The PDK used here is IHP SG13G2 with a modified .lib file: the timing, capacitance and power values were changed, while the .lef, .gds and wire RC files are unchanged. All results below are for the modified .lib, and differ from what the original PDK gives.

==> config.mk <==
export PLATFORM = ihp-sg13g2
export DESIGN_NAME = filt_ppi_sched
export DESIGN_NICKNAME = d
export VERILOG_FILES = /design/src/rtl/filt_ppi_pkg.sv /design/src/rtl/filt_ppi_phase_cnt.sv /design/src/rtl/filt_ppi_sched.sv
export SDC_FILE = /design/constraint.sdc
export NUM_CORES = 1
export LEC_CHECK = 0
export ABC_CLOCK_PERIOD_IN_PS = 900
export BUFFER_PORTS_ARGS = -buffer_cell sg13g2_buf_1
export CAP_MARGIN = 30
export CORE_UTILIZATION = 38
export CTS_BUF_LIST = sg13g2_buf_16
export DETAILED_ROUTE_END_ITERATION = 6
export LIB_FILES = /design/modified/sg13g2_stdcell_typ_1p20V_25C.lib
export PLACE_DENSITY_LB_ADDON = 0.3
export RECOVER_POWER = 25
export REMOVE_ABC_BUFFERS = 1
export SLEW_MARGIN = 20
export SYNTH_ARGS = -nofsm -noshare
export SYNTH_HDL_FRONTEND = slang
export SYNTH_SLANG_ARGS = --single-unit
export TNS_END_PERCENT = 50
==> constraint.sdc <==
create_clock -name i_clk -period 0.9 [get_ports i_clk]
set_input_delay 0.045 -clock i_clk [delete_from_list [all_inputs] [get_ports i_clk]]
set_output_delay 0.045 -clock i_clk [all_outputs]
set_load 0.01 [all_outputs]
==> src/rtl/filt_ppi_pkg.sv <==
// Shared types and helpers for the polyphase interpolation FIR and its scheduler.
// The commutator map lives here so the filter and scheduler cannot disagree on bank order.
package filt_ppi_pkg;

  typedef enum logic [1:0] {
    IDLE = 2'd0,
    SYNC = 2'd1,
    RUN  = 2'd2
  } sched_state_t;

  function automatic int unsigned f_ceil_div(input int unsigned num, input int unsigned den);
    return (num + den - 1) / den;
  endfunction

  // Operands stay below 2*L, so a single conditional subtract is the full modulo.
  function automatic int unsigned f_phase_map(
    input int unsigned cnt,
    input int unsigned l,
    input int unsigned ofs,
    input logic        ccw
  );
    int unsigned s;
    s = ccw ? (cnt + ofs) : (ofs + l - cnt);
    if (s >= l) s = s - l;
    return s;
  endfunction

endpackage

==> src/rtl/filt_ppi_phase_cnt.sv <==
// Mod-L phase counter with commutator direction/offset mapping.
// Clear has priority over advance so the counter parks at 0 outside RUN.
module filt_ppi_phase_cnt
  import filt_ppi_pkg::*;
#(
  parameter int gp_interpolation_factor = 4,
  parameter int gp_comm_ccw             = 1,
  parameter int gp_comm_phase           = 0
) (
  input  logic                                       i_clk,
  input  logic                                       i_rst_an,
  input  logic                                       i_clr,
  input  logic                                       i_adv,
  output logic [$clog2(gp_interpolation_factor)-1:0] o_cnt,
  output logic [$clog2(gp_interpolation_factor)-1:0] o_phase
);

  localparam int L  = gp_interpolation_factor;
  localparam int PW = $clog2(L);

  logic [PW-1:0] r_cnt;
  logic          w_wrap;

  assign w_wrap = (r_cnt == PW'(L - 1));

  always_ff @(posedge i_clk or negedge i_rst_an) begin
    if (!i_rst_an) begin
      r_cnt <= '0;
    end else if (i_clr) begin
      r_cnt <= '0;
    end else if (i_adv) begin
      r_cnt <= w_wrap ? '0 : r_cnt + PW'(1);
    end
  end

  assign o_cnt   = r_cnt;
  assign o_phase = PW'(f_phase_map(32'(r_cnt), L, gp_comm_phase, gp_comm_ccw != 0));

endmodule

==> src/rtl/filt_ppi_sched.sv <==
// Output-rate scheduler for filt_ppi: one input slot per L fast cycles, load strobe,
// commutator phase, warm-up (ovalid) and sticky underflow tracking.
module filt_ppi_sched
  import filt_ppi_pkg::*;
#(
  parameter int gp_idata_width          = 16,
  parameter int gp_interpolation_factor = 4,
  parameter int gp_coeff_length         = 32,
  parameter int gp_comm_ccw             = 1,
  parameter int gp_comm_phase           = 0
) (
  input  logic                                       i_clk,
  input  logic                                       i_rst_an,
  input  logic                                       i_ena,
  input  logic                                       i_valid,
  input  logic [gp_idata_width-1:0]                  i_data,
  input  logic                                       i_clr_flag,
  output logic                                       o_ready,
  output logic [gp_idata_width-1:0]                  o_data,
  output logic                                       o_load,
  output logic [$clog2(gp_interpolation_factor)-1:0] o_phase,
  output logic                                       o_ovalid,
  output logic                                       o_underflow,
  output logic [1:0]                                 o_dbg_state
);

  // Handshake: a sample transfers on a rising i_clk edge where i_valid && o_ready
  // (and i_ena). o_ready depends only on registered state, never on i_valid.

  localparam int          L   = gp_interpolation_factor;
  localparam int          PW  = $clog2(L);
  localparam int unsigned T   = f_ceil_div(gp_coeff_length, L);
  localparam int          LCW = $clog2(T + 1);

  sched_state_t              r_state;
  logic [gp_idata_width-1:0] r_data;
  logic                      r_load;
  logic                      r_ovalid;
  logic                      r_underflow;
  logic [LCW-1:0]            r_load_cnt;

  logic [PW-1:0]  w_cnt;
  logic [PW-1:0]  w_phase;
  logic           w_run;
  logic           w_sync;
  logic           w_ready;
  logic           w_slot;
  logic           w_load_nxt;
  logic           w_uflow_set;
  logic           w_cnt_clr;
  logic           w_cnt_adv;
  logic [LCW-1:0] w_load_cnt_nxt;

  assign w_run  = (r_state == RUN);
  assign w_sync = (r_state == SYNC);

  filt_ppi_phase_cnt #(
    .gp_interpolation_factor (L),
    .gp_comm_ccw             (gp_comm_ccw),
    .gp_comm_phase           (gp_comm_phase)
  ) u_phase_cnt (
    .i_clk    (i_clk),
    .i_rst_an (i_rst_an),
    .i_clr    (w_cnt_clr),
    .i_adv    (w_cnt_adv),
    .o_cnt    (w_cnt),
    .o_phase  (w_phase)
  );

  // Dropping i_ena also clears the counter so IDLE starts from phase offset next cycle.
  assign w_cnt_adv = i_ena && w_run;
  assign w_cnt_clr = !w_cnt_adv;

  assign w_ready = w_sync || (w_run && (w_cnt == PW'(L - 1)));
  assign w_slot  = w_ready && i_ena;

  // In RUN every slot loads (zero-stuffed if empty); in SYNC only a real sample loads.
  assign w_load_nxt  = w_slot && (i_valid || w_run);
  assign w_uflow_set = w_slot && w_run && !i_valid;

  assign w_load_cnt_nxt = (w_load_nxt && (r_load_cnt != LCW'(T))) ?
                          r_load_cnt + LCW'(1) : r_load_cnt;

  always_ff @(posedge i_clk or negedge i_rst_an) begin
    if (!i_rst_an) begin
      r_state     <= IDLE;
      r_data      <= '0;
      r_load      <= 1'b0;
      r_ovalid    <= 1'b0;
      r_underflow <= 1'b0;
      r_load_cnt  <= '0;
    end else begin
      // Sticky flag survives leaving RUN; a new underflow beats a same-cycle clear.
      if (w_uflow_set) begin
        r_underflow <= 1'b1;
      end else if (i_clr_flag) begin
        r_underflow <= 1'b0;
      end

      if (!i_ena) begin
        r_state    <= IDLE;
        r_data     <= '0;
        r_load     <= 1'b0;
        r_ovalid   <= 1'b0;
        r_load_cnt <= '0;
      end else begin
        case (r_state)
          IDLE:    r_state <= SYNC;
          SYNC:    if (i_valid) r_state <= RUN;
          RUN:     r_state <= RUN;
          default: r_state <= IDLE;
        endcase

        r_load <= w_load_nxt;
        if (w_load_nxt) begin
          r_data <= i_valid ? i_data : '0;
        end
        r_load_cnt <= w_load_cnt_nxt;
        r_ovalid   <= (w_load_cnt_nxt == LCW'(T));
      end
    end
  end

  assign o_ready     = w_ready;
  assign o_data      = r_data;
  assign o_load      = r_load;
  assign o_phase     = w_phase;
  assign o_ovalid    = r_ovalid;
  assign o_underflow = r_underflow;
  assign o_dbg_state = r_state;

endmodule

==> ihp-sg13g2_excerpts/config.mk <==
# From ihp-sg13g2/config.mk (excerpt)
# The design's config.mk overrides what is set with ?=.
export DONT_USE_CELLS += \
sg13g2_lgcp_1 \
sg13g2_sighold \
sg13g2_slgcp_1 \
sg13g2_dfrbp_2
export CORE_MARGIN ?= 17.5
export PLACE_DENSITY ?= 0.65
export MIN_ROUTING_LAYER    ?= Metal2
export MAX_ROUTING_LAYER    ?= Metal5
==> ihp-sg13g2_excerpts/tech.lef <==
# From ihp-sg13g2/lef/sg13g2_tech.lef (excerpt)
LAYER Metal2
  TYPE ROUTING ;
  DIRECTION VERTICAL ;
  PITCH 0.48 ;
  WIDTH 0.20 ;
END Metal2
LAYER Metal3
  TYPE ROUTING ;
  DIRECTION HORIZONTAL ;
  PITCH 0.42 ;
  WIDTH 0.20 ;
END Metal3
LAYER Metal4
  TYPE ROUTING ;
  DIRECTION VERTICAL ;
  PITCH 0.48 ;
  WIDTH 0.20 ;
END Metal4
LAYER Metal5
  TYPE ROUTING ;
  DIRECTION HORIZONTAL ;
  PITCH 0.42 ;
  WIDTH 0.20 ;
END Metal5
# From ihp-sg13g2/lef/sg13g2_stdcell.lef (excerpt)
SITE CoreSite
  CLASS CORE ;
  SIZE 0.48 BY 3.78 ;
END CoreSite
==> ihp-sg13g2_excerpts/setRC.tcl <==
# From ihp-sg13g2/setRC.tcl (excerpt)
# kohm/um and pF/um, for estimates until the routed wires are extracted.
set_layer_rc -layer Metal2 -resistance 2.53519E-03 -capacitance 1.69121E-04
set_layer_rc -layer Metal3 -resistance 1.54329E-03 -capacitance 1.82832E-04
set_layer_rc -layer Metal4 -resistance 6.31424E-04 -capacitance 1.66454E-04
set_layer_rc -layer Metal5 -resistance 6.84051E-04 -capacitance 8.57431E-05
set_wire_rc -signal -resistance 2.07259E-03 -capacitance 1.73072E-04
set_wire_rc -clock -resistance 2.48603E-03 -capacitance 1.44812E-04
==> ihp-sg13g2_excerpts/modified/cells.lib <==
/* modified .lib: these are not the original PDK's values */
/* An excerpt, not the whole library; the values are the modified ones that the flow read. Cells:
   for some kinds of gate, the type with the most total area after synthesis of run 1. Some cells of
   the worst setup path after layout of run 1 are included. Delay tables are given for some arcs of
   that path, cut to the rows and columns near its slews and loads. Of an arc's conditions, only
   those that set its delay on the path are kept. The other tables are samples, cut to their first
   index points. Everything else is left out. */
/* /design/modified/sg13g2_stdcell_typ_1p20V_25C.lib (modified) */
library (sg13g2_stdcell_typ_1p20V_25C) {
  delay_model : table_lookup;
  capacitive_load_unit (1,pf);
  leakage_power_unit : "1pW";
  time_unit : "1ns";
  voltage_unit : "1V";
  nom_voltage : 1.2;
  power_lut_template (POWER_7x7ds1) {
    variable_1 : input_transition_time;
    variable_2 : total_output_net_capacitance;
  }
  lu_table_template (TIMING_DELAY_7x7ds1) {
    variable_1 : input_net_transition;
    variable_2 : total_output_net_capacitance;
  }
  power_lut_template (passive_POWER_7x1ds1) {
    variable_1 : input_transition_time;
  }
  cell (sg13g2_a21o_1) {
    area : 12.7008;
    cell_leakage_power : 243.776;
    pin (X) {
      direction : "output";
      function : "((A1*A2)+B1)";
      timing () {
        related_pin : "A2";
        timing_sense : positive_unate;
        timing_type : combinational;
        when : "!B1";
        cell_rise (TIMING_DELAY_7x7ds1) {
          index_1 ("0.0186, 0.0966, 0.174");
          index_2 ("0.001, 0.0234");
          values ( \
            "0.0550491, 0.100931", \
            "0.0766422, 0.122799", \
            "0.0924111, 0.13928" \
          );
        }
      }
      internal_power () {
        related_pin : "B1";
        rise_power (POWER_7x7ds1) {
          index_1 ("0.0186, 0.0966");
          index_2 ("0.001, 0.0234");
          values ( \
            "0.00859768, 0.00917014", \
            "0.0081079, 0.00859375" \
          );
        }
      }
    }
    pin (A1) {
      direction : "input";
      capacitance : 0.00274476;
      rise_capacitance : 0.00273708;
      fall_capacitance : 0.00275244;
    }
    pin (A2) {
      direction : "input";
      capacitance : 0.00283541;
      rise_capacitance : 0.0028799;
      fall_capacitance : 0.00279091;
    }
    pin (B1) {
      direction : "input";
      capacitance : 0.00265795;
      rise_capacitance : 0.00272292;
      fall_capacitance : 0.00259298;
    }
  }
  cell (sg13g2_and2_1) {
    area : 9.072;
    cell_leakage_power : 169.26;
    pin (X) {
      direction : "output";
      function : "(A*B)";
      internal_power () {
        related_pin : "B";
        rise_power (POWER_7x7ds1) {
          index_1 ("0.0186, 0.0966, 0.174");
          index_2 ("0.001, 0.0234");
          values ( \
            "0.00786682, 0.00827199", \
            "0.00761862, 0.00798133", \
            "0.00757341, 0.00787576" \
          );
        }
      }
    }
    pin (A) {
      direction : "input";
      capacitance : 0.00211032;
      rise_capacitance : 0.00211183;
      fall_capacitance : 0.00210881;
    }
    pin (B) {
      direction : "input";
      capacitance : 0.00210498;
      rise_capacitance : 0.00214928;
      fall_capacitance : 0.00206067;
    }
  }
  cell (sg13g2_and3_2) {
    area : 12.7008;
    pin (X) {
      direction : "output";
      function : "(A*B*C)";
      timing () {
        related_pin : "B";
        timing_sense : positive_unate;
        timing_type : combinational;
        cell_rise (TIMING_DELAY_7x7ds1) {
          index_1 ("0.0966, 0.174");
          index_2 ("0.001, 0.0468, 0.078");
          values ( \
            "0.144369, 0.228355, 0.271088", \
            "0.16871, 0.25408, 0.296995" \
          );
        }
      }
    }
    pin (A) {
      direction : "input";
      capacitance : 0.0021202;
      rise_capacitance : 0.00211711;
      fall_capacitance : 0.0021233;
    }
    pin (B) {
      direction : "input";
      capacitance : 0.00209489;
      rise_capacitance : 0.00213379;
      fall_capacitance : 0.00205598;
    }
    pin (C) {
      direction : "input";
      capacitance : 0.00209811;
      rise_capacitance : 0.00214635;
      fall_capacitance : 0.00204987;
    }
  }
  cell (sg13g2_buf_16) {
    area : 45.36;
    cell_leakage_power : 1731.74;
    pin (X) {
      direction : "output";
      function : "A";
    }
    pin (A) {
      direction : "input";
      capacitance : 0.0184139;
      rise_capacitance : 0.0187227;
      fall_capacitance : 0.0181051;
    }
  }
  cell (sg13g2_buf_2) {
    area : 9.072;
    pin (X) {
      direction : "output";
      function : "A";
      timing () {
        related_pin : "A";
        timing_sense : positive_unate;
        timing_type : combinational;
        cell_rise (TIMING_DELAY_7x7ds1) {
          index_1 ("0.0186, 0.0966, 0.174");
          index_2 ("0.001, 0.0468");
          values ( \
            "0.0364444, 0.0820313", \
            "0.0607805, 0.10707", \
            "0.0765265, 0.123779" \
          );
        }
      }
    }
    pin (A) {
      direction : "input";
      capacitance : 0.0028288;
      rise_capacitance : 0.00287604;
      fall_capacitance : 0.00278156;
    }
  }
  cell (sg13g2_dfrbpq_1) {
    area : 48.9888;
    cell_leakage_power : 1184.4;
    pin (Q) {
      direction : "output";
      function : "IQ";
      timing () {
        related_pin : "CLK";
        timing_sense : non_unate;
        timing_type : rising_edge;
        cell_rise (TIMING_DELAY_7x7ds1) {
          index_1 ("0.0186, 0.0966");
          index_2 ("0.0234, 0.039");
          values ( \
            "0.1994, 0.238385", \
            "0.233732, 0.272821" \
          );
        }
      }
    }
    pin (CLK) {
      direction : "input";
      capacitance : 0.00279738;
      rise_capacitance : 0.00299904;
      fall_capacitance : 0.0025621;
      internal_power () {
        rise_power (passive_POWER_7x1ds1) {
          index_1 ("0.0186, 0.0966, 0.174");
          values ( \
            "0.00938978, 0.00906142, 0.00908386" \
          );
        }
      }
    }
    pin (D) {
      direction : "input";
      capacitance : 0.00143382;
      rise_capacitance : 0.00142363;
      fall_capacitance : 0.00144402;
    }
    pin (RESET_B) {
      direction : "input";
      capacitance : 0.00513753;
      rise_capacitance : 0.00514756;
      fall_capacitance : 0.00512916;
    }
    ff (IQ,IQN) {
      clear : "RESET_B'";
      clocked_on : "CLK";
      next_state : "D";
    }
  }
  cell (sg13g2_inv_1) {
    area : 5.4432;
    cell_leakage_power : 87.5744;
    pin (Y) {
      direction : "output";
      function : "!(A)";
      timing () {
        related_pin : "A";
        timing_sense : negative_unate;
        timing_type : combinational;
        cell_rise (TIMING_DELAY_7x7ds1) {
          index_1 ("0.0186, 0.0966, 0.174");
          index_2 ("0.001, 0.0234, 0.039");
          values ( \
            "0.0222099, 0.0916887, 0.138388", \
            "0.0430201, 0.137569, 0.186129", \
            "0.053416, 0.173912, 0.228136" \
          );
        }
      }
    }
    pin (A) {
      direction : "input";
      capacitance : 0.00212191;
      rise_capacitance : 0.00216021;
      fall_capacitance : 0.00208363;
    }
  }
  cell (sg13g2_mux2_1) {
    area : 18.144;
    cell_leakage_power : 367.045;
    pin (X) {
      direction : "output";
      function : "(!S*A0)+(S*A1)";
      timing () {
        related_pin : "A0";
        timing_sense : positive_unate;
        timing_type : combinational;
        cell_rise (TIMING_DELAY_7x7ds1) {
          index_1 ("0.0186, 0.0966, 0.174");
          index_2 ("0.001, 0.0234, 0.039");
          values ( \
            "0.0629876, 0.119291, 0.154682", \
            "0.0913016, 0.14787, 0.183338", \
            "0.110569, 0.16785, 0.203431" \
          );
        }
      }
    }
    pin (A0) {
      direction : "input";
      capacitance : 0.00266933;
      rise_capacitance : 0.00271009;
      fall_capacitance : 0.00262856;
    }
    pin (A1) {
      direction : "input";
      capacitance : 0.00276923;
      rise_capacitance : 0.00280982;
      fall_capacitance : 0.00272863;
    }
    pin (S) {
      direction : "input";
      capacitance : 0.0048483;
      rise_capacitance : 0.00489273;
      fall_capacitance : 0.00480387;
    }
  }
  cell (sg13g2_nand2_1) {
    area : 7.2576;
    cell_leakage_power : 128.368;
    pin (Y) {
      direction : "output";
      function : "!(A*B)";
    }
    pin (A) {
      direction : "input";
      capacitance : 0.00291479;
      rise_capacitance : 0.00295692;
      fall_capacitance : 0.00287266;
    }
    pin (B) {
      direction : "input";
      capacitance : 0.0030079;
      rise_capacitance : 0.00312699;
      fall_capacitance : 0.0028888;
    }
  }
  cell (sg13g2_nand2b_2) {
    area : 14.5152;
    pin (Y) {
      direction : "output";
      function : "!(!A_N*B)";
      timing () {
        related_pin : "B";
        timing_sense : negative_unate;
        timing_type : combinational;
        cell_fall (TIMING_DELAY_7x7ds1) {
          index_1 ("0.0966, 0.174");
          index_2 ("0.001, 0.0468, 0.078");
          values ( \
            "0.0383532, 0.134597, 0.187902", \
            "0.0475923, 0.162941, 0.219493" \
          );
        }
      }
    }
    pin (A_N) {
      direction : "input";
      capacitance : 0.00222168;
      rise_capacitance : 0.00225441;
      fall_capacitance : 0.00218895;
    }
    pin (B) {
      direction : "input";
      capacitance : 0.00567182;
      rise_capacitance : 0.00576546;
      fall_capacitance : 0.00557817;
    }
  }
  cell (sg13g2_nor2_1) {
    area : 7.2576;
    cell_leakage_power : 94.5328;
    pin (Y) {
      direction : "output";
      function : "!(A+B)";
      timing () {
        related_pin : "A";
        timing_sense : negative_unate;
        timing_type : combinational;
        cell_rise (TIMING_DELAY_7x7ds1) {
          index_1 ("0.0186, 0.0966, 0.174");
          index_2 ("0.001, 0.0234, 0.039");
          values ( \
            "0.0453037, 0.18675, 0.283712", \
            "0.0708594, 0.220363, 0.317651", \
            "0.0847454, 0.249692, 0.34822" \
          );
        }
      }
    }
    pin (A) {
      direction : "input";
      capacitance : 0.00304068;
      rise_capacitance : 0.00301218;
      fall_capacitance : 0.00306918;
    }
    pin (B) {
      direction : "input";
      capacitance : 0.00291906;
      rise_capacitance : 0.00299277;
      fall_capacitance : 0.00284534;
    }
  }
  cell (sg13g2_o21ai_1) {
    area : 9.072;
    cell_leakage_power : 149.435;
    pin (Y) {
      direction : "output";
      function : "!((A1+A2)*B1)";
      timing () {
        related_pin : "A2";
        timing_sense : negative_unate;
        timing_type : combinational;
        cell_rise (TIMING_DELAY_7x7ds1) {
          index_1 ("0.0186, 0.0966, 0.174");
          index_2 ("0.001, 0.0234");
          values ( \
            "0.0561444, 0.207709", \
            "0.0843815, 0.241912", \
            "0.1042, 0.275323" \
          );
        }
      }
    }
    pin (A1) {
      direction : "input";
      capacitance : 0.00262981;
      rise_capacitance : 0.00270206;
      fall_capacitance : 0.00255756;
    }
    pin (A2) {
      direction : "input";
      capacitance : 0.00260567;
      rise_capacitance : 0.00275148;
      fall_capacitance : 0.00245985;
    }
    pin (B1) {
      direction : "input";
      capacitance : 0.00250351;
      rise_capacitance : 0.0025737;
      fall_capacitance : 0.00243332;
    }
  }
  cell (sg13g2_or2_1) {
    area : 9.072;
    cell_leakage_power : 175.789;
    pin (X) {
      direction : "output";
      function : "(A+B)";
      timing () {
        related_pin : "A";
        timing_sense : positive_unate;
        timing_type : combinational;
        cell_rise (TIMING_DELAY_7x7ds1) {
          index_1 ("0.0186, 0.0966");
          index_2 ("0.001, 0.0234, 0.039");
          values ( \
            "0.045657, 0.0990962, 0.134277", \
            "0.0757596, 0.129623, 0.164846" \
          );
        }
      }
    }
    pin (A) {
      direction : "input";
      capacitance : 0.00232062;
      rise_capacitance : 0.00231174;
      fall_capacitance : 0.0023295;
    }
    pin (B) {
      direction : "input";
      capacitance : 0.00215929;
      rise_capacitance : 0.00220802;
      fall_capacitance : 0.00211055;
    }
  }
  cell (sg13g2_xnor2_1) {
    area : 14.5152;
    cell_leakage_power : 257.092;
    pin (Y) {
      direction : "output";
      function : "!(A^B)";
      timing () {
        related_pin : "A";
        timing_sense : non_unate;
        timing_type : combinational;
        cell_rise (TIMING_DELAY_7x7ds1) {
          index_1 ("0.0186, 0.0966");
          index_2 ("0.001, 0.0234");
          values ( \
            "0.0456927, 0.156589", \
            "0.0688278, 0.18361" \
          );
        }
      }
    }
    pin (A) {
      direction : "input";
      capacitance : 0.00573423;
      rise_capacitance : 0.00576808;
      fall_capacitance : 0.00570037;
    }
    pin (B) {
      direction : "input";
      capacitance : 0.00519008;
      rise_capacitance : 0.0052118;
      fall_capacitance : 0.00516835;
    }
  }
}
The following results are with the modified .lib, not the original.
* Word-level counts from Yosys, hierarchy flattened
Cells that the tools add are included.
** Word-level totals
- Input bits :: 21
- Memory bits (writable) :: 0
- ROM bits :: 0
- Memories kept :: 0
- Bits in latches :: 0
- Flip-flop bits (word level) :: 27
** Operators by class
- Divide/modulo/power cells :: 0
- Reductions and logical operators :: 12
- Equality and inequality tests :: 7
- Muxes and demuxes :: 15
- Bitwise operators :: 0
- Magnitude comparators :: 1
- Multipliers :: 0
- Shift-type cells :: 0
- Add/sub/neg operators :: 3
** Operators with widths (count)
- 16-bit two-way mux :: 3
- 2-bit two-way mux :: 5
- 4-bit two-way mux :: 2
- 1-bit logical AND :: 7
- 2-bit case mux with 3 select lines :: 1
- 4-bit by 1-bit adder with 4-bit output, second input constant :: 1
- 2-bit equality test, second input constant :: 2
- 4-bit equality test, second input constant :: 1
- 1-bit two-way mux :: 4
- 4-bit != test, second input constant :: 1
- 2-bit by 3-bit >= comparator with 1-bit output, second input constant :: 1
- 3-bit != test, second input constant :: 1
- 2-bit by 1-bit adder with 2-bit output, second input constant :: 1
- 2-bit by 1-bit equality test with 1-bit output, second input constant :: 1
- 2-bit zero test :: 1
- 1-bit logical OR :: 2
- 2-bit by 1-bit != test with 1-bit output, second input constant :: 1
- 2-bit nonzero test :: 1
- 2-bit by 1-bit subtractor with 2-bit output, second input constant :: 1
- 1-bit zero test :: 1

* Logic depth before layout (Yosys ltp)
Gate-level depths: netlist of run 1.
- Depth after elaboration :: 9
- Depth in mapped cells :: 6
- Depth with buffers taken out :: 4

* Cells and area by module
A second synthesis of run 1 with hierarchy kept.
** Second synthesis, totals
- Cells, all modules :: 110
- Area, all modules :: 2182.7 µm²
** Modules (own cells, without submodules)
- filt_ppi_sched :: area an instance 1999.4 µm², instances 1, seq. area each 1224.7 µm², cells an instance 100
- filt_ppi_phase_cnt :: area an instance 183.3 µm², instances 1, seq. area each 98.0 µm², cells an instance 10

* Least setup slack after synthesis of run 1
No wires, ideal clock.
- Path type :: reg2reg
- From :: register r_state[0] (netlist: o_dbg_state[0])
- To :: register r_data[10] (netlist: o_data[10])
- Path buffers :: 2
- Cell stages (with the launch flop) :: 7
- Period minus slack after synthesis :: 845 ps
- Required time :: 798 ps
- Library setup time :: 102 ps
- Path slack :: 55 ps
- Arrival time :: 743 ps
- Cells stage by stage :: dfrbpq_1 > nand2b_2 > o21ai_1 > and3_1 > buf_8 > buf_16 > a21o_1
** Between the ends
- Cells in the longest elaborated chain, start to end :: 6
- Elaborated cells on any way between the ends :: 8
- Those cells by class :: eq/ne (3); reduce/logical (5)
** Ends and longest elaborated chain
- start, declared :: RTL line filt_ppi_sched.sv:35 : sched_state_t r_state;
- start signal, assigned :: RTL line filt_ppi_sched.sv:86 : r_state <= IDLE;
- start signal, assigned :: RTL line filt_ppi_sched.sv:101 : r_state <= IDLE;
- start signal, assigned :: RTL line filt_ppi_sched.sv:108 : IDLE: r_state <= SYNC;
- 2-bit equality test :: RTL line filt_ppi_sched.sv:54 : assign w_run = (r_state == RUN);
- 1-bit logical AND :: RTL line filt_ppi_sched.sv:74 : assign w_ready = w_sync || (w_run && (w_cnt == PW'(L - 1)));
- 1-bit logical OR (*) :: RTL line filt_ppi_sched.sv:74
- via o_ready :: RTL line filt_ppi_sched.sv:18 : output logic o_ready,
- 1-bit logical AND (*) :: RTL line filt_ppi_sched.sv:75 : assign w_slot = w_ready && i_ena;
- 1-bit logical AND (*) :: RTL line filt_ppi_sched.sv:78 : assign w_load_nxt = w_slot && (i_valid || w_run);
- 2-bit by 1-bit != test with 1-bit output (no line) (*)
- end signal, assigned :: RTL line filt_ppi_sched.sv:116 : r_data <= i_valid ? i_data : '0;
- end, declared :: RTL line filt_ppi_sched.sv:36 : logic [gp_idata_width-1:0] r_data;
The timed path passes the listed nets; every way through them passes the cells marked *.
A chain may end at the register's enable or synchronous reset.

* Worst setup path in the final report of run 1
- From :: register r_state[1] (netlist: o_dbg_state[1])
- To :: register r_data[14] (netlist: o_data[14])
** Between the ends
- Cells in the longest elaborated chain, start to end :: 6
- Elaborated cells on any way between the ends :: 8
- Those cells by class :: eq/ne (3); reduce/logical (5)
** Ends and longest elaborated chain (RTL line)
- 2-bit equality test :: filt_ppi_sched.sv:54
- 1-bit logical AND :: filt_ppi_sched.sv:74
- 1-bit logical OR :: filt_ppi_sched.sv:74
- 1-bit logical AND :: filt_ppi_sched.sv:75
- 1-bit logical AND (*) :: filt_ppi_sched.sv:78
- 2-bit by 1-bit != test with 1-bit output (no line) (*)
Every way passes the cells marked *; elsewhere a longest branch is shown, timed or not.

* Cells and area after synthesis of run 1, for the excerpt's cell types
** Instances and area
- dfrbpq_1 :: count 27, total area 1322.7 µm²
- a21o_1 :: count 16, total area 203.2 µm²
- and2_1 :: count 21, total area 190.5 µm²
- buf_16 :: count 1, total area 45.4 µm²
- nand2_1 :: count 6, total area 43.5 µm²
- mux2_1 :: count 2, total area 36.3 µm²
- nor2_1 :: count 5, total area 36.3 µm²
- inv_1 :: count 4, total area 21.8 µm²
- o21ai_1 :: count 2, total area 18.1 µm²
- or2_1 :: count 2, total area 18.1 µm²
- nand2b_2 :: count 1, total area 14.5 µm²
- xnor2_1 :: count 1, total area 14.5 µm²
- buf_2 :: count 1, total area 9.1 µm²
- other types (11) :: count 19, total area 205.0 µm²
- all cells :: count 108, total area 2179.1 µm²

* Slew, load and delay along the final worst setup path of run 1
With extracted wires. A load is pins plus wire; the timer also models wire resistance, so a delay can differ from the table's value at that load.
** Launch
- Path type :: reg2reg
- Clock arrival at the launching flip-flop :: 0.0840 ns
** Arc by arc
- dfrbpq_1 :: pins CLK -> Q, edge in and out rise -> rise, input wire delay 0.0000 ns, slew at the input 0.0143 ns, load capacitance 0.0303 pF, arc delay 0.2146 ns
- nand2b_2 :: pins B -> Y, edge in and out rise -> fall, input wire delay 0.0004 ns, slew at the input 0.1157 ns, load capacitance 0.0111 pF, arc delay 0.0630 ns
- o21ai_1 :: pins A2 -> Y, edge in and out fall -> rise, input wire delay 0.0000 ns, slew at the input 0.0468 ns, load capacitance 0.0085 pF, arc delay 0.1179 ns
- and3_2 :: pins B -> X, edge in and out rise -> rise, input wire delay 0.0001 ns, slew at the input 0.1131 ns, load capacitance 0.0218 pF, arc delay 0.1876 ns
- buf_2 :: pins A -> X, edge in and out rise -> rise, input wire delay 0.0004 ns, slew at the input 0.0646 ns, load capacitance 0.0268 pF, arc delay 0.0766 ns
- a21o_1 :: pins A2 -> X, edge in and out rise -> rise, input wire delay 0.0002 ns, slew at the input 0.0422 ns, load capacitance 0.0046 pF, arc delay 0.0690 ns
** At the end point
- Arrival time :: 0.8137 ns
- Required time :: 0.8813 ns
- Path slack :: 0.0676 ns

The following results are with the modified .lib, not the original.
==> results by group, run 1 <==
Timing
  – Final setup fails: 0
  – Clk_skew: 0.000830 ns
  – Crit share post-route: about 92%
  – Worst slew pin tran: 0.149 ns
  – Fin Hold WS: around 0.084 ns
  – Max Fclk: 1200 MHz
  – Setup TNS: 0 ns
  – Tmin final: around 0.83 ns
  – Worst Slack Setup Final: roughly 0.068 ns
  – Final slew viol count: 0
  – Final hold vios: 0
  – Max transition margin: 94.0%
  – Max-fanout violation count: 0
  – RSZ-0062 raised after global routing: false

Place
  – Placer Congestion: between 0.4 and 0.5
  – DP HPWL: around 3300 um
  – Port Buffers: 44
  – Worst slack, placed: roughly 0.0034 ns

Synthesis
  – Post-synth top area share: 60.7%
  – FF+latch count, synth: 27
  – Synthesized instance count: 108
  – Cell taking the most area after synthesis: dfrbpq_1
  – Sequential element share of the synthesized area: around three fifths
  – Mapped cell area: 2180 um2
  – Synthesized area per cell: ~20 um2
  – Synth top area cells: dfrbpq_1 (61%), a21o_1 (9.3%), and2_1 (8.7%), buf_16 (2.1%), nand2_1 (2.0%)
  – Top_reg_cell synth: dfrbpq_1
  – Yosys cell types: 24
  – Syn. warnings: 1
  – Most frequent cells after synthesis: dfrbpq_1 (27), and2_1 (21), a21o_1 (16)
  – Most numerous cell in the Yosys netlist: dfrbpq_1

Pwr
  – Psw: 0.452 mW
  – Clk pwr share: 44.2%
  – Leak: 261 nW
  – Internal: roughly 2.5 mW
  – Logic pwr share: 6.1%
  – Switch share: 15.4%
  – Pwr/cell area: 1060 nW/um2
  – Overall Power: 2.93 mW
  – VDD IR max: a little under 0.009 V
  – Sequential share of power: 49.7%

GRT
  – Initial antenna violation count: 0
  – GR Overflow Total: 0
  – Vias in the first global route: ~970
  – GR Util All Layers: under 10%
  – Global-route wire length before repair: 6290 um
  – Largest net degree at the start of global routing: 9

Floorplanning
  – I/O pin count: 45
  – Die Y: 111 um
  – TAP cells: 0
  – Die Span X: ~110 um
  – Starting Density: 40.3%
  – Row cnt: 19
  – Core box area: 5410 um2
  – Die area: around 12,000 um2

Drt
  – Pre-antenna DRT Iters: 4
  – Vias per Instance: 5.47
  – Total number of vias: 930
  – Drt total wl: 4090 um
  – Final ANT Viol Nets: 0
  – Wire per inst: 24.1 um
  – DR iter-0 viols: 30
  – Drc violations: 0

Setup path
  – Startpoint Class: flip-flop
  – Worst setup EP type: flip-flop
  – Worst EP required: 0.88 ns
  – Crit path kind: flip-flop to flip-flop
  – FF-to-FF setup slack: 0.07 ns
  – Crit path DAT: between 0.8 and 0.9 ns
  – R2R depth: 5
  – Critical Path Fanout Max: 7

Worst hold path
  – Hold path depth: 2
  – Hold Path Class: primary input to flip-flop

Clocking
  – Clock latency at the later pin of the worst-skew pair: 0.08 ns
  – Num CTS Buffers: 5
  – Root buffer cell: buf_16
  – CTS clk-pin slew, worst paths: 0.01 ns
  – CTS max path bufs: 2
  – Clock sink count: 27
  – CTS tree: done
  – Post-CTS Hold Buffers: 0
  – Htree depth: 2

Cells and area
  – Area delta synth->final: 27.4%
  – Final nets: about 190
  – Layout cell share with drive strength beyond 1: under 10%
  – Fillers: 319
  – Diodes inserted: 0
  – Sequential standard cell area: 1320 um2
  – Multi-input logic area: approximately 760 um2

Run status
  – Status: finished clean

Flow run
  – Max cap viols: 0
area by class of cell:
cell class / instances / area share, %
clock inverters: 1 / 0.196
clock buffers: 5 / 8.17
multi-input cells: 73 / 27.3
inverters: 4 / 0.784
repair buffers: 60 / 15.9
flip-flops and latches: 27 / 47.6
logic make-up (layout without fill, tap and decap cells):
group           Yosys count  in the layout  share of synthesized area [%]
flops                    27             27                           60.7
simple gates             47             47                           19.6
mux                       2              2                           1.67
buf+inv                   8             70                           4.91
compound gates           23             23                           12.5
xor+xnor                  1              1                          0.666
worst paths after layout:
check                          startpoint       endpoint
setup reg to reg           o_dbg_state[1]     o_data[14]
setup / recovery           o_dbg_state[1]     o_data[14]
hold reg to reg             r_load_cnt[3]       o_ovalid
max in group asynchronous        i_rst_an  r_load_cnt[2]
hold / removal                  i_data[7]      o_data[7]
min in group asynchronous        i_rst_an  r_load_cnt[3]
registers in the layout (all words and copies together), names as in the netlist:
| signal | count |
|---|---|
| o_data | 16 |
| r_load_cnt | 4 |
| o_dbg_state | 2 |
| u_phase_cnt.o_cnt | 2 |
| o_load | 1 |
| o_ovalid | 1 |
| o_underflow | 1 |
cell usage in the layout (no fill, tap or decap), drive strengths merged:
cell / Yosys / routed
nand2: 6 / 6
dfrbpq: 27 / 27
xnor2: 1 / 1
and3: 2 / 2
and2: 21 / 21
nand3b: 1 / 1
mux2: 2 / 2
nand3: 1 / 1
nor2b: 2 / 2
inv: 4 / 5
nor2: 5 / 5
or2: 2 / 2
nand4: 2 / 2
a21oi: 4 / 4
o21ai: 2 / 2
nor3: 2 / 2
nand2b: 3 / 3
a221oi: 1 / 1
buf: 4 / 65
a21o: 16 / 16
power by group through the flow:
stage                     clock, mW  sequential (mW)  combinational (mW)
after floorplan                   0             1.47              0.0625
after global placement            0             1.46               0.171
after detailed placement          0             1.46               0.173
after CTS                      1.31             1.46               0.175
after global routing           1.35             1.46               0.202
final                          1.30             1.46               0.180
what timing repair did:
action | 4_1_cts | 5_1_grt
resized for setup | 0 | 4
setup buffers | 0 | 4
setup endpoints to repair | 0 | 17
worst max-delay path, cell delays in order, from the launching register on:
cell and delay (ns):
dfrbpq_1 0.21, nand2b_2 0.06, o21ai_1 0.12, and3_2 0.19
buf_2 0.08, a21o_1 0.07
stage by stage:
stage | instances | instance area (um2) | util (%)
after floorplan | 104 | 2090 | -
after global placement | 160 | 2500 | 46.3
after detailed placement | 160 | 2500 | 46.3
after CTS | 166 | 2740 | 50.6
after global routing | 170 | 2780 | 51.3
final | 170 | 2780 | 51.3
routing by layer:
layer   wire length, um  GRT usage, %
Metal3             1930          8.07
Metal4               30             0
Metal2             2130          11.5
Metal5                0             0
Power figures use the tool's default switching activity.
==> run 2: changes to the inputs <==
- PLACE_DENSITY_LB_ADDON: 0.3 -> not set
- RECOVER_POWER: 25 -> not set
The following results are with the modified .lib, not the original.
==> run 2 against run 1 <==
Maximum frequency is 0.78% higher. Final area grew 0.59%. Via count down 2.7%. Critical path depth unchanged. First-iteration DRC count is 33% higher. Power about the same. Sequential share of layout area decreased by 0.21 points. Global-route usage grew 0.25 points. Cell count rose by 1.2%. Clock power about the same. Combinational power up 3%. Critical path type unchanged.
==> results by group, run 2 (synthesis gave the netlist of run 1 again) <==
Drt
  – DR iter-0 viols: 40 (was 30)
  – Drt total wl: 4350 um (was 4090 um)
  – Metal4 WL post-DR: 15 um (was 30 um)
  – Drc violations: 0 (unchanged)
  – Total number of vias: 905 (was 930)
  – WL Metal3: 2000 um (was 1930 um)
  – Final ANT Viol Nets: 0 (unchanged)
  – Pre-antenna DRT Iters: 4 (unchanged)
  – Vias per Instance: 5.26 (was 5.47)
  – Wire per inst: 25.3 um (was 24.1 um)
  – Wire length on Metal2: 2330 um (was 2130 um)

Run status
  – Status: finished clean (unchanged)

Place
  – DP HPWL: 3410 um (was 3310 um)
  – Placer Congestion: 0.502 (was 0.468)
  – Port Buffers: 44 (unchanged)

Pwr
  – VDD IR max: 0.00582 V (was 0.00882 V)
  – Pwr/cell area: 1050 nW/um2 (was 1060 nW/um2)
  – Psw: 0.448 mW (was 0.452 mW)
  – Switch share: 15.3% (was 15.4%)
  – Leak: 263 nW (was 261 nW)
  – Clk pwr share: 43.9% (was 44.2%)
  – Internal: 2.48 mW (about the same)
  – Sequential share of power: 49.8% (was 49.7%)
  – Logic pwr share: 6.4% (was 6.1%)

Clocking
  – CTS max path bufs: 2 (unchanged)
  – CTS clk-pin slew, worst paths: 0.01 ns (about the same)
  – Htree depth: 2 (unchanged)
  – Post-CTS Hold Buffers: 0 (unchanged)
  – CTS tree: done (unchanged)
  – Clock sink count: 27 (unchanged)
  – Root buffer cell: buf_16 (unchanged)
  – Clock latency at the later pin of the worst-skew pair: 0.08 ns (about the same)
  – Num CTS Buffers: 5 (unchanged)

GRT
  – Vias in the first global route: 977 (was 967)
  – Largest net degree at the start of global routing: 9 (unchanged)
  – GR Overflow Total: 0 (unchanged)
  – Initial antenna violation count: 0 (unchanged)
  – Global-route wire length before repair: 6760 um (was 6290 um)
  – GR Util All Layers: 5.04% (was 4.79%)

Floorplanning
  – TAP cells: 0 (unchanged)
  – Starting Density: 40.3% (unchanged)
  – Row cnt: 19 (unchanged)
  – Die area: 12,300 um2 (unchanged)
  – I/O pin count: 45 (unchanged)
  – Die Span X: 111 um (unchanged)
  – Die Y: 111 um (unchanged)
  – Core box area: 5410 um2 (unchanged)

Cells and area
  – Diodes inserted: 0 (unchanged)
  – Commonest non-fill, non-tap cell in the layout: buf_1 (unchanged)
  – Max FFs per register: 16 (unchanged)
  – Final nets: 194 (was 192)
  – Area delta synth->final: 28.1% (was 27.4%)
  – Layout cell share with drive strength beyond 1: 7.56% (was 7.65%)
  – Layout Utilization: 51.6% (was 51.3%)
  – Most frequent cells in the layout: buf_1 (58), dfrbpq_1 (26), and2_1 (21) (was buf_1 (56), dfrbpq_1 (27), and2_1 (21))

Timing
  – Worst slew pin tran: 0.149 ns (about the same)
  – Final hold vios: 0 (unchanged)
  – Final slew viol count: 0 (unchanged)
  – Max Fclk: 1210 MHz (was 1200 MHz)
  – Max-fanout violation count: 0 (unchanged)
  – Fin Hold WS: 0.0842 ns (was 0.0841 ns)
  – Crit share post-route: 91.8% (was 92.5%)
  – Max transition margin: 94.0% (about the same)
  – Clk_skew: 0.00124 ns (was 0.000830 ns)
  – Tmin final: 0.826 ns (was 0.832 ns)
  – Final setup fails: 0 (unchanged)

Setup path
  – Critical Path Fanout Max: 8 (was 7)
  – Crit path DAT: 0.81 ns (about the same)
  – Startpoint Class: flip-flop (unchanged)
  – Crit path kind: flip-flop to flip-flop (unchanged)
  – Worst EP required: 0.88 ns (about the same)
  – Worst setup EP type: flip-flop (unchanged)

Flow run
  – Max cap viols: 0 (unchanged)

Worst hold path
  – Hold Path Class: primary input to flip-flop (unchanged)
run 2: changes by cell type in the layout (fill, tap and decap cells not counted), sizes merged:
cell  before  now
buf       65   67
run 2: power groups by stage:
stage | clock network (mW) | registers [mW] | logic (mW)
6_report | 1.29 | 1.46 | 0.186
4_1_cts | 1.31 | 1.46 | 0.179
5_1_grt | 1.34 | 1.46 | 0.208
3_3_place_gp | 0 | 1.46 | 0.172
2_1_floorplan | 0 | 1.47 | 0.0625
3_5_place_dp | 0 | 1.46 | 0.176
run 2: cell type report:
| class | count | area (um2) |
|---|---|---|
| multi-input cells | 73 | 757 |
| clock inverters | 1 | 5.44 |
| inverters | 4 | 21.8 |
| clock buffers | 5 | 227 |
| flip-flops and latches | 27 | 1320 |
| fillers | 310 | 2620 |
| repair buffers | 62 | 457 |
run 2: through the flow:
step | cells | instance area [um2] | setup slack, ns | setup TNS [ns] | total power, mW
global placement | 162 | 2510 | 0.0493 | 0 | 1.63
detailed placement | 162 | 2510 | 0.0241 | 0 | 1.64
finish | 172 | 2790 | 0.0741 | 0 | 2.93
floorplan | 104 | 2090 | 0.00555 | 0 | 1.53
CTS | 168 | 2750 | 0.0180 | 0 | 2.94
global route | 172 | 2790 | -0.00741 | -0.0151 | 3.01
run 2: worst max-delay path, cell delays in order, from the launching register on:
cell and delay (ns):
dfrbpq_1 0.20, nand2_2 0.06, o21ai_1 0.13, and3_1 0.17, buf_2 0.09, a21o_1 0.07
run 2: worst paths after layout:
kind                                 startpoint              to  slack [ns]  cells after the start
max reg2reg                u_phase_cnt.o_cnt[0]      o_data[12]        0.07                      5
min reg2reg                      o_dbg_state[1]  o_dbg_state[0]        0.28                      1
max in group asynchronous              i_rst_an       o_data[4]        0.53                      2
min in group asynchronous              i_rst_an       o_data[7]        0.19                      1
min                                   i_data[5]       o_data[5]        0.08                      2
max                        u_phase_cnt.o_cnt[0]      o_data[12]        0.07                      5
run 2: metal layers:
| metal | vias up | track usage, % | share of wire [%] |
|---|---|---|---|
| Metal1 | 511 | - | - |
| Metal3 | 6 | 8.10 | 46 |
| Metal4 | 0 | 0 | 0.34 |
| Metal5 | - | 0 | 0 |
| Metal2 | 388 | 12.6 | 54 |
run 2: what timing repair did:
action	4_1_cts	5_1_grt
setup buffers	0	4
resized for setup	0	6
hold endpoints to repair	0	0
endpoints found under the setup margin	0	20
==> run 3: changes to the inputs <==
- ABC_AREA: not set -> 1
The following results are with the modified .lib, not the original.
==> run 3 against run 2 <==
Clock skew hardly changed. Area after synthesis fell by 2.7%. Sequential share of layout area is 0.31 points lower. Critical path depth grew 5. Hold slack worse by 0.011 ns. Wire length shrank 4.9%. Power grew 0.35%. Register-to-register slack is essentially flat. Synthesized cell count up 20%. Flip-flop and latch count is the same. Critical endpoint is now o_ovalid.
==> results by group, run 3 <==
GRT
  – Vias in the first global route: 1,060 (was 977)
  – GR Layer Usage Metal2: 12.7% (was 12.6%)
  – Gr busiest metal: Metal2 (unchanged)
  – Global-route wire length before repair: 6650 um (was 6760 um)
  – GR Util Metal4: 0% (unchanged)
  – Largest net degree at the start of global routing: 9 (unchanged)
  – Initial antenna violation count: 0 (unchanged)
  – GR Util All Layers: 5.10% (was 5.04%)
  – Metal3 GRT Util: 8.29% (was 8.10%)
  – GR Overflow Total: 0 (unchanged)

Pwr
  – VDD IR max: 0.0115 V (was 0.00582 V)
  – Overall Power: 2.94 mW (was 2.93 mW)
  – Pwr/cell area: 1050 nW/um2 (about the same)
  – Leak: 253 nW (was 263 nW)

Clocking
  – Post-CTS Hold Buffers: 0 (unchanged)
  – CTS tree: done (unchanged)
  – Htree depth: 2 (unchanged)
  – CTS max path bufs: 2 (unchanged)
  – Clock latency at the later pin of the worst-skew pair: 0.09 ns (was 0.08 ns)
  – Num CTS Buffers: 5 (unchanged)
  – Clock sink count: 27 (unchanged)
  – Root buffer cell: buf_16 (unchanged)
  – CTS clk-pin slew, worst paths: 0.01 ns (about the same)

Synthesis
  – Mapped cell area: 2120 um2 (was 2180 um2)
  – Cell taking the most area after synthesis: dfrbpq_1 (unchanged)
  – Compound-gate portion of the synthesized area: 10.1% (was 12.5%)
  – Synth top area cells: dfrbpq_1 (62%), nand2_1 (9.2%), o21ai_1 (7.7%), inv_1 (6.7%), nand3_1 (3.0%) (was dfrbpq_1 (61%), a21o_1 (9.3%), and2_1 (8.7%), buf_16 (2.1%), nand2_1 (2.0%))
  – Most frequent cells after synthesis: dfrbpq_1 (27), nand2_1 (27), inv_1 (26) (was dfrbpq_1 (27), and2_1 (21), a21o_1 (16))
  – Yosys cell types: 17 (was 24)
  – Synthesized area per cell: 16.3 um2 (was 20.2 um2)
  – Sequential element share of the synthesized area: 62.4% (was 60.7%)
  – Largest family of logic cells by synthesized area: simple AND/OR/NAND/NOR gates (unchanged)
  – FF+latch count, synth: 27 (unchanged)
  – Top_reg_cell synth: dfrbpq_1 (unchanged)
  – Simple logic cell fraction of the synthesized area: 18.8% (was 19.6%)
  – Synthesized instance count: 130 (was 108)
  – Post-synth top area share: 62.4% (was 60.7%)
  – XOR/XNOR Fraction of Synth Area: 0% (was 0.666%)
  – Syn. warnings: 1 (unchanged)
  – Mux share of post-synthesis cell area: 0% (was 1.67%)

Drt
  – Drc violations: 0 (unchanged)
  – DR iter-0 viols: 32 (was 40)
  – Drt total wl: 4140 um (was 4350 um)
  – Final ANT Viol Nets: 0 (unchanged)
  – Wire length on Metal2: 2160 um (was 2330 um)
  – Total number of vias: 968 (was 905)
  – WL Metal3: 1930 um (was 2000 um)
  – Metal4 WL post-DR: 37 um (was 15 um)
  – Vias per Instance: 5.02 (was 5.26)
  – Wire per inst: 21.4 um (was 25.3 um)
  – Pre-antenna DRT Iters: 4 (unchanged)

Cells and area
  – Multi-input logic area: 631 um2 (was 757 um2)
  – Diodes inserted: 0 (unchanged)
  – Max FFs per register: 16 (unchanged)
  – Commonest non-fill, non-tap cell in the layout: buf_1 (unchanged)
  – Area delta synth->final: 32.6% (was 28.1%)
  – Final nets: 215 (was 194)
  – Layout Utilization: 52.6% (was 51.6%)
  – Most frequent cells in the layout: buf_1 (55), nand2_1 (26), dfrbpq_1 (26) (was buf_1 (58), dfrbpq_1 (26), and2_1 (21))
  – Fillers: 313 (was 310)
  – Layout cell share with drive strength beyond 1: 13.0% (was 7.56%)
  – Sequential standard cell area: 1320 um2 (unchanged)

Timing
  – Crit share post-route: 93.1% (was 91.8%)
  – Final setup fails: 0 (unchanged)
  – Clk_skew: 0.000851 ns (was 0.00124 ns)
  – Tmin final: 0.838 ns (was 0.826 ns)
  – Setup TNS: 0 ns (unchanged)
  – Final slew viol count: 0 (unchanged)
  – Max Fclk: 1190 MHz (was 1210 MHz)
  – Final hold vios: 0 (unchanged)
  – Max transition margin: 94.0% (about the same)
  – Worst slew pin tran: 0.151 ns (was 0.149 ns)
  – Max-fanout violation count: 0 (unchanged)

Floorplanning
  – Core box area: 5340 um2 (was 5410 um2)
  – Die Y: 110 um (was 111 um)
  – Row cnt: 19 (unchanged)
  – Die area: 12,000 um2 (was 12,300 um2)
  – Die Span X: 110 um (was 111 um)
  – Starting Density: 39.7% (was 40.3%)
  – I/O pin count: 45 (unchanged)
  – TAP cells: 0 (unchanged)

Setup path
  – Critical path's slowest cell: dfrbpq_2 (was dfrbpq_1)
  – Crit path kind: flip-flop to flip-flop (unchanged)
  – Startpoint Class: flip-flop (unchanged)
  – Critical Path Fanout Max: 4 (was 8)
  – Worst EP required: 0.88 ns (about the same)
  – Worst setup EP type: flip-flop (unchanged)
  – Delay of the slowest critical-path stage: 0.18 ns (was 0.20 ns)
  – Crit path DAT: 0.82 ns (was 0.81 ns)
  – Crit path cell chain: inv_4, nand3_1, nand2_2, nand4_1, buf_2, inv_2, nand3_1, a21oi_2, nand2_2, inv_2 (was nand2_2, o21ai_1, and3_1, buf_2, a21o_1)

Run status
  – Status: finished clean (unchanged)

Place
  – Placer Congestion: 0.496 (was 0.502)
  – Port Buffers: 44 (unchanged)
  – DP HPWL: 3360 um (was 3410 um)

Flow run
  – Max cap viols: 0 (unchanged)

Worst hold path
  – Hold Path Class: primary input to flip-flop (unchanged)
-- run 3: cell types whose count changed in the layout (fill, tap and decap cells not counted), sizes merged, moves of 2 or more --
cell   before  now
and3        2    0
nand3       1    7
or2         2    0
and2       21    0
inv         5   30
mux2        2    0
nand2       6   30
buf        67   64
nor2b       2    0
a21o       16    0
o21ai       2   18
-- run 3: layout make-up --
class | count | area share [%]
clock buffers | 5 | 8.07
clock inverters | 1 | 0.194
inverters | 29 | 6.13
multi-input cells | 72 | 22.5
flip-flops and latches | 27 | 47.1
repair buffers | 59 | 16.0
-- run 3: worst max-delay path: cells and delay by family (launching register included) --
family,cells,cell delay [ns]
and+or+nand+nor,5,0.36
DFF,1,0.18
buffers and inverters,4,0.15
AOI/OAI and AO/OA,1,0.06
-- run 3: path summary, 6_finish.rpt --
| check | startpoint | slack, ns | to | cells past startpoint |
|---|---|---|---|---|
| worst min-delay path | i_valid | 0.07 | o_dbg_state[0] | 2 |
| worst min register to register | o_dbg_state[0] | 0.25 | o_dbg_state[0] | 1 |
| worst max-delay path | o_dbg_state[0] | 0.06 | o_ovalid | 10 |
| min in group asynchronous | i_rst_an | 0.17 | r_load_cnt[2] | 1 |
| worst max register to register | o_dbg_state[0] | 0.06 | o_ovalid | 10 |
| max in group asynchronous | i_rst_an | 0.54 | o_data[11] | 2 |
-- run 3: metrics by stage --
step / setup slack [ns] / instances / hold slack (ns) / cell area (um2)
floorplan: 0.0582 / 128 / 0.101 / 2100
global placement: 0.0440 / 182 / 0.163 / 2510
detailed placement: -0.0134 / 182 / 0.167 / 2510
CTS: 0.0429 / 189 / 0.0698 / 2750
global route: -0.0166 / 193 / 0.0796 / 2810
finish: 0.0620 / 193 / 0.0733 / 2810
-- run 3: what timing repair did --
item,4_1_cts,5_1_grt
pin swaps,0,2
gates resized for setup,0,8
hold endpoints to repair,0,0
endpoints found under the setup margin,1,17
setup buffers,1,4
-- run 3: logic make-up (layout without fill, tap and decap cells) --
group | Yosys count | in the layout
flops | 27 | 27
buf+inv | 31 | 94
simple gates | 49 | 49
compound gates | 23 | 23
-- run 3: power breakdown --
group / switching, mW / total [mW] / internal (mW)
Sequential: 0.0174 / 1.46 / 1.44
Combinational: 0.104 / 0.177 / 0.0725
Clock: 0.352 / 1.30 / 0.951
-- run 3: routing by layer --
metal / vias to the layer above / part of all wire, %
Metal4: 0 / 0.89
Metal3: 11 / 47
Metal5: - / 0
Metal2: 409 / 52
Metal1: 548 / -
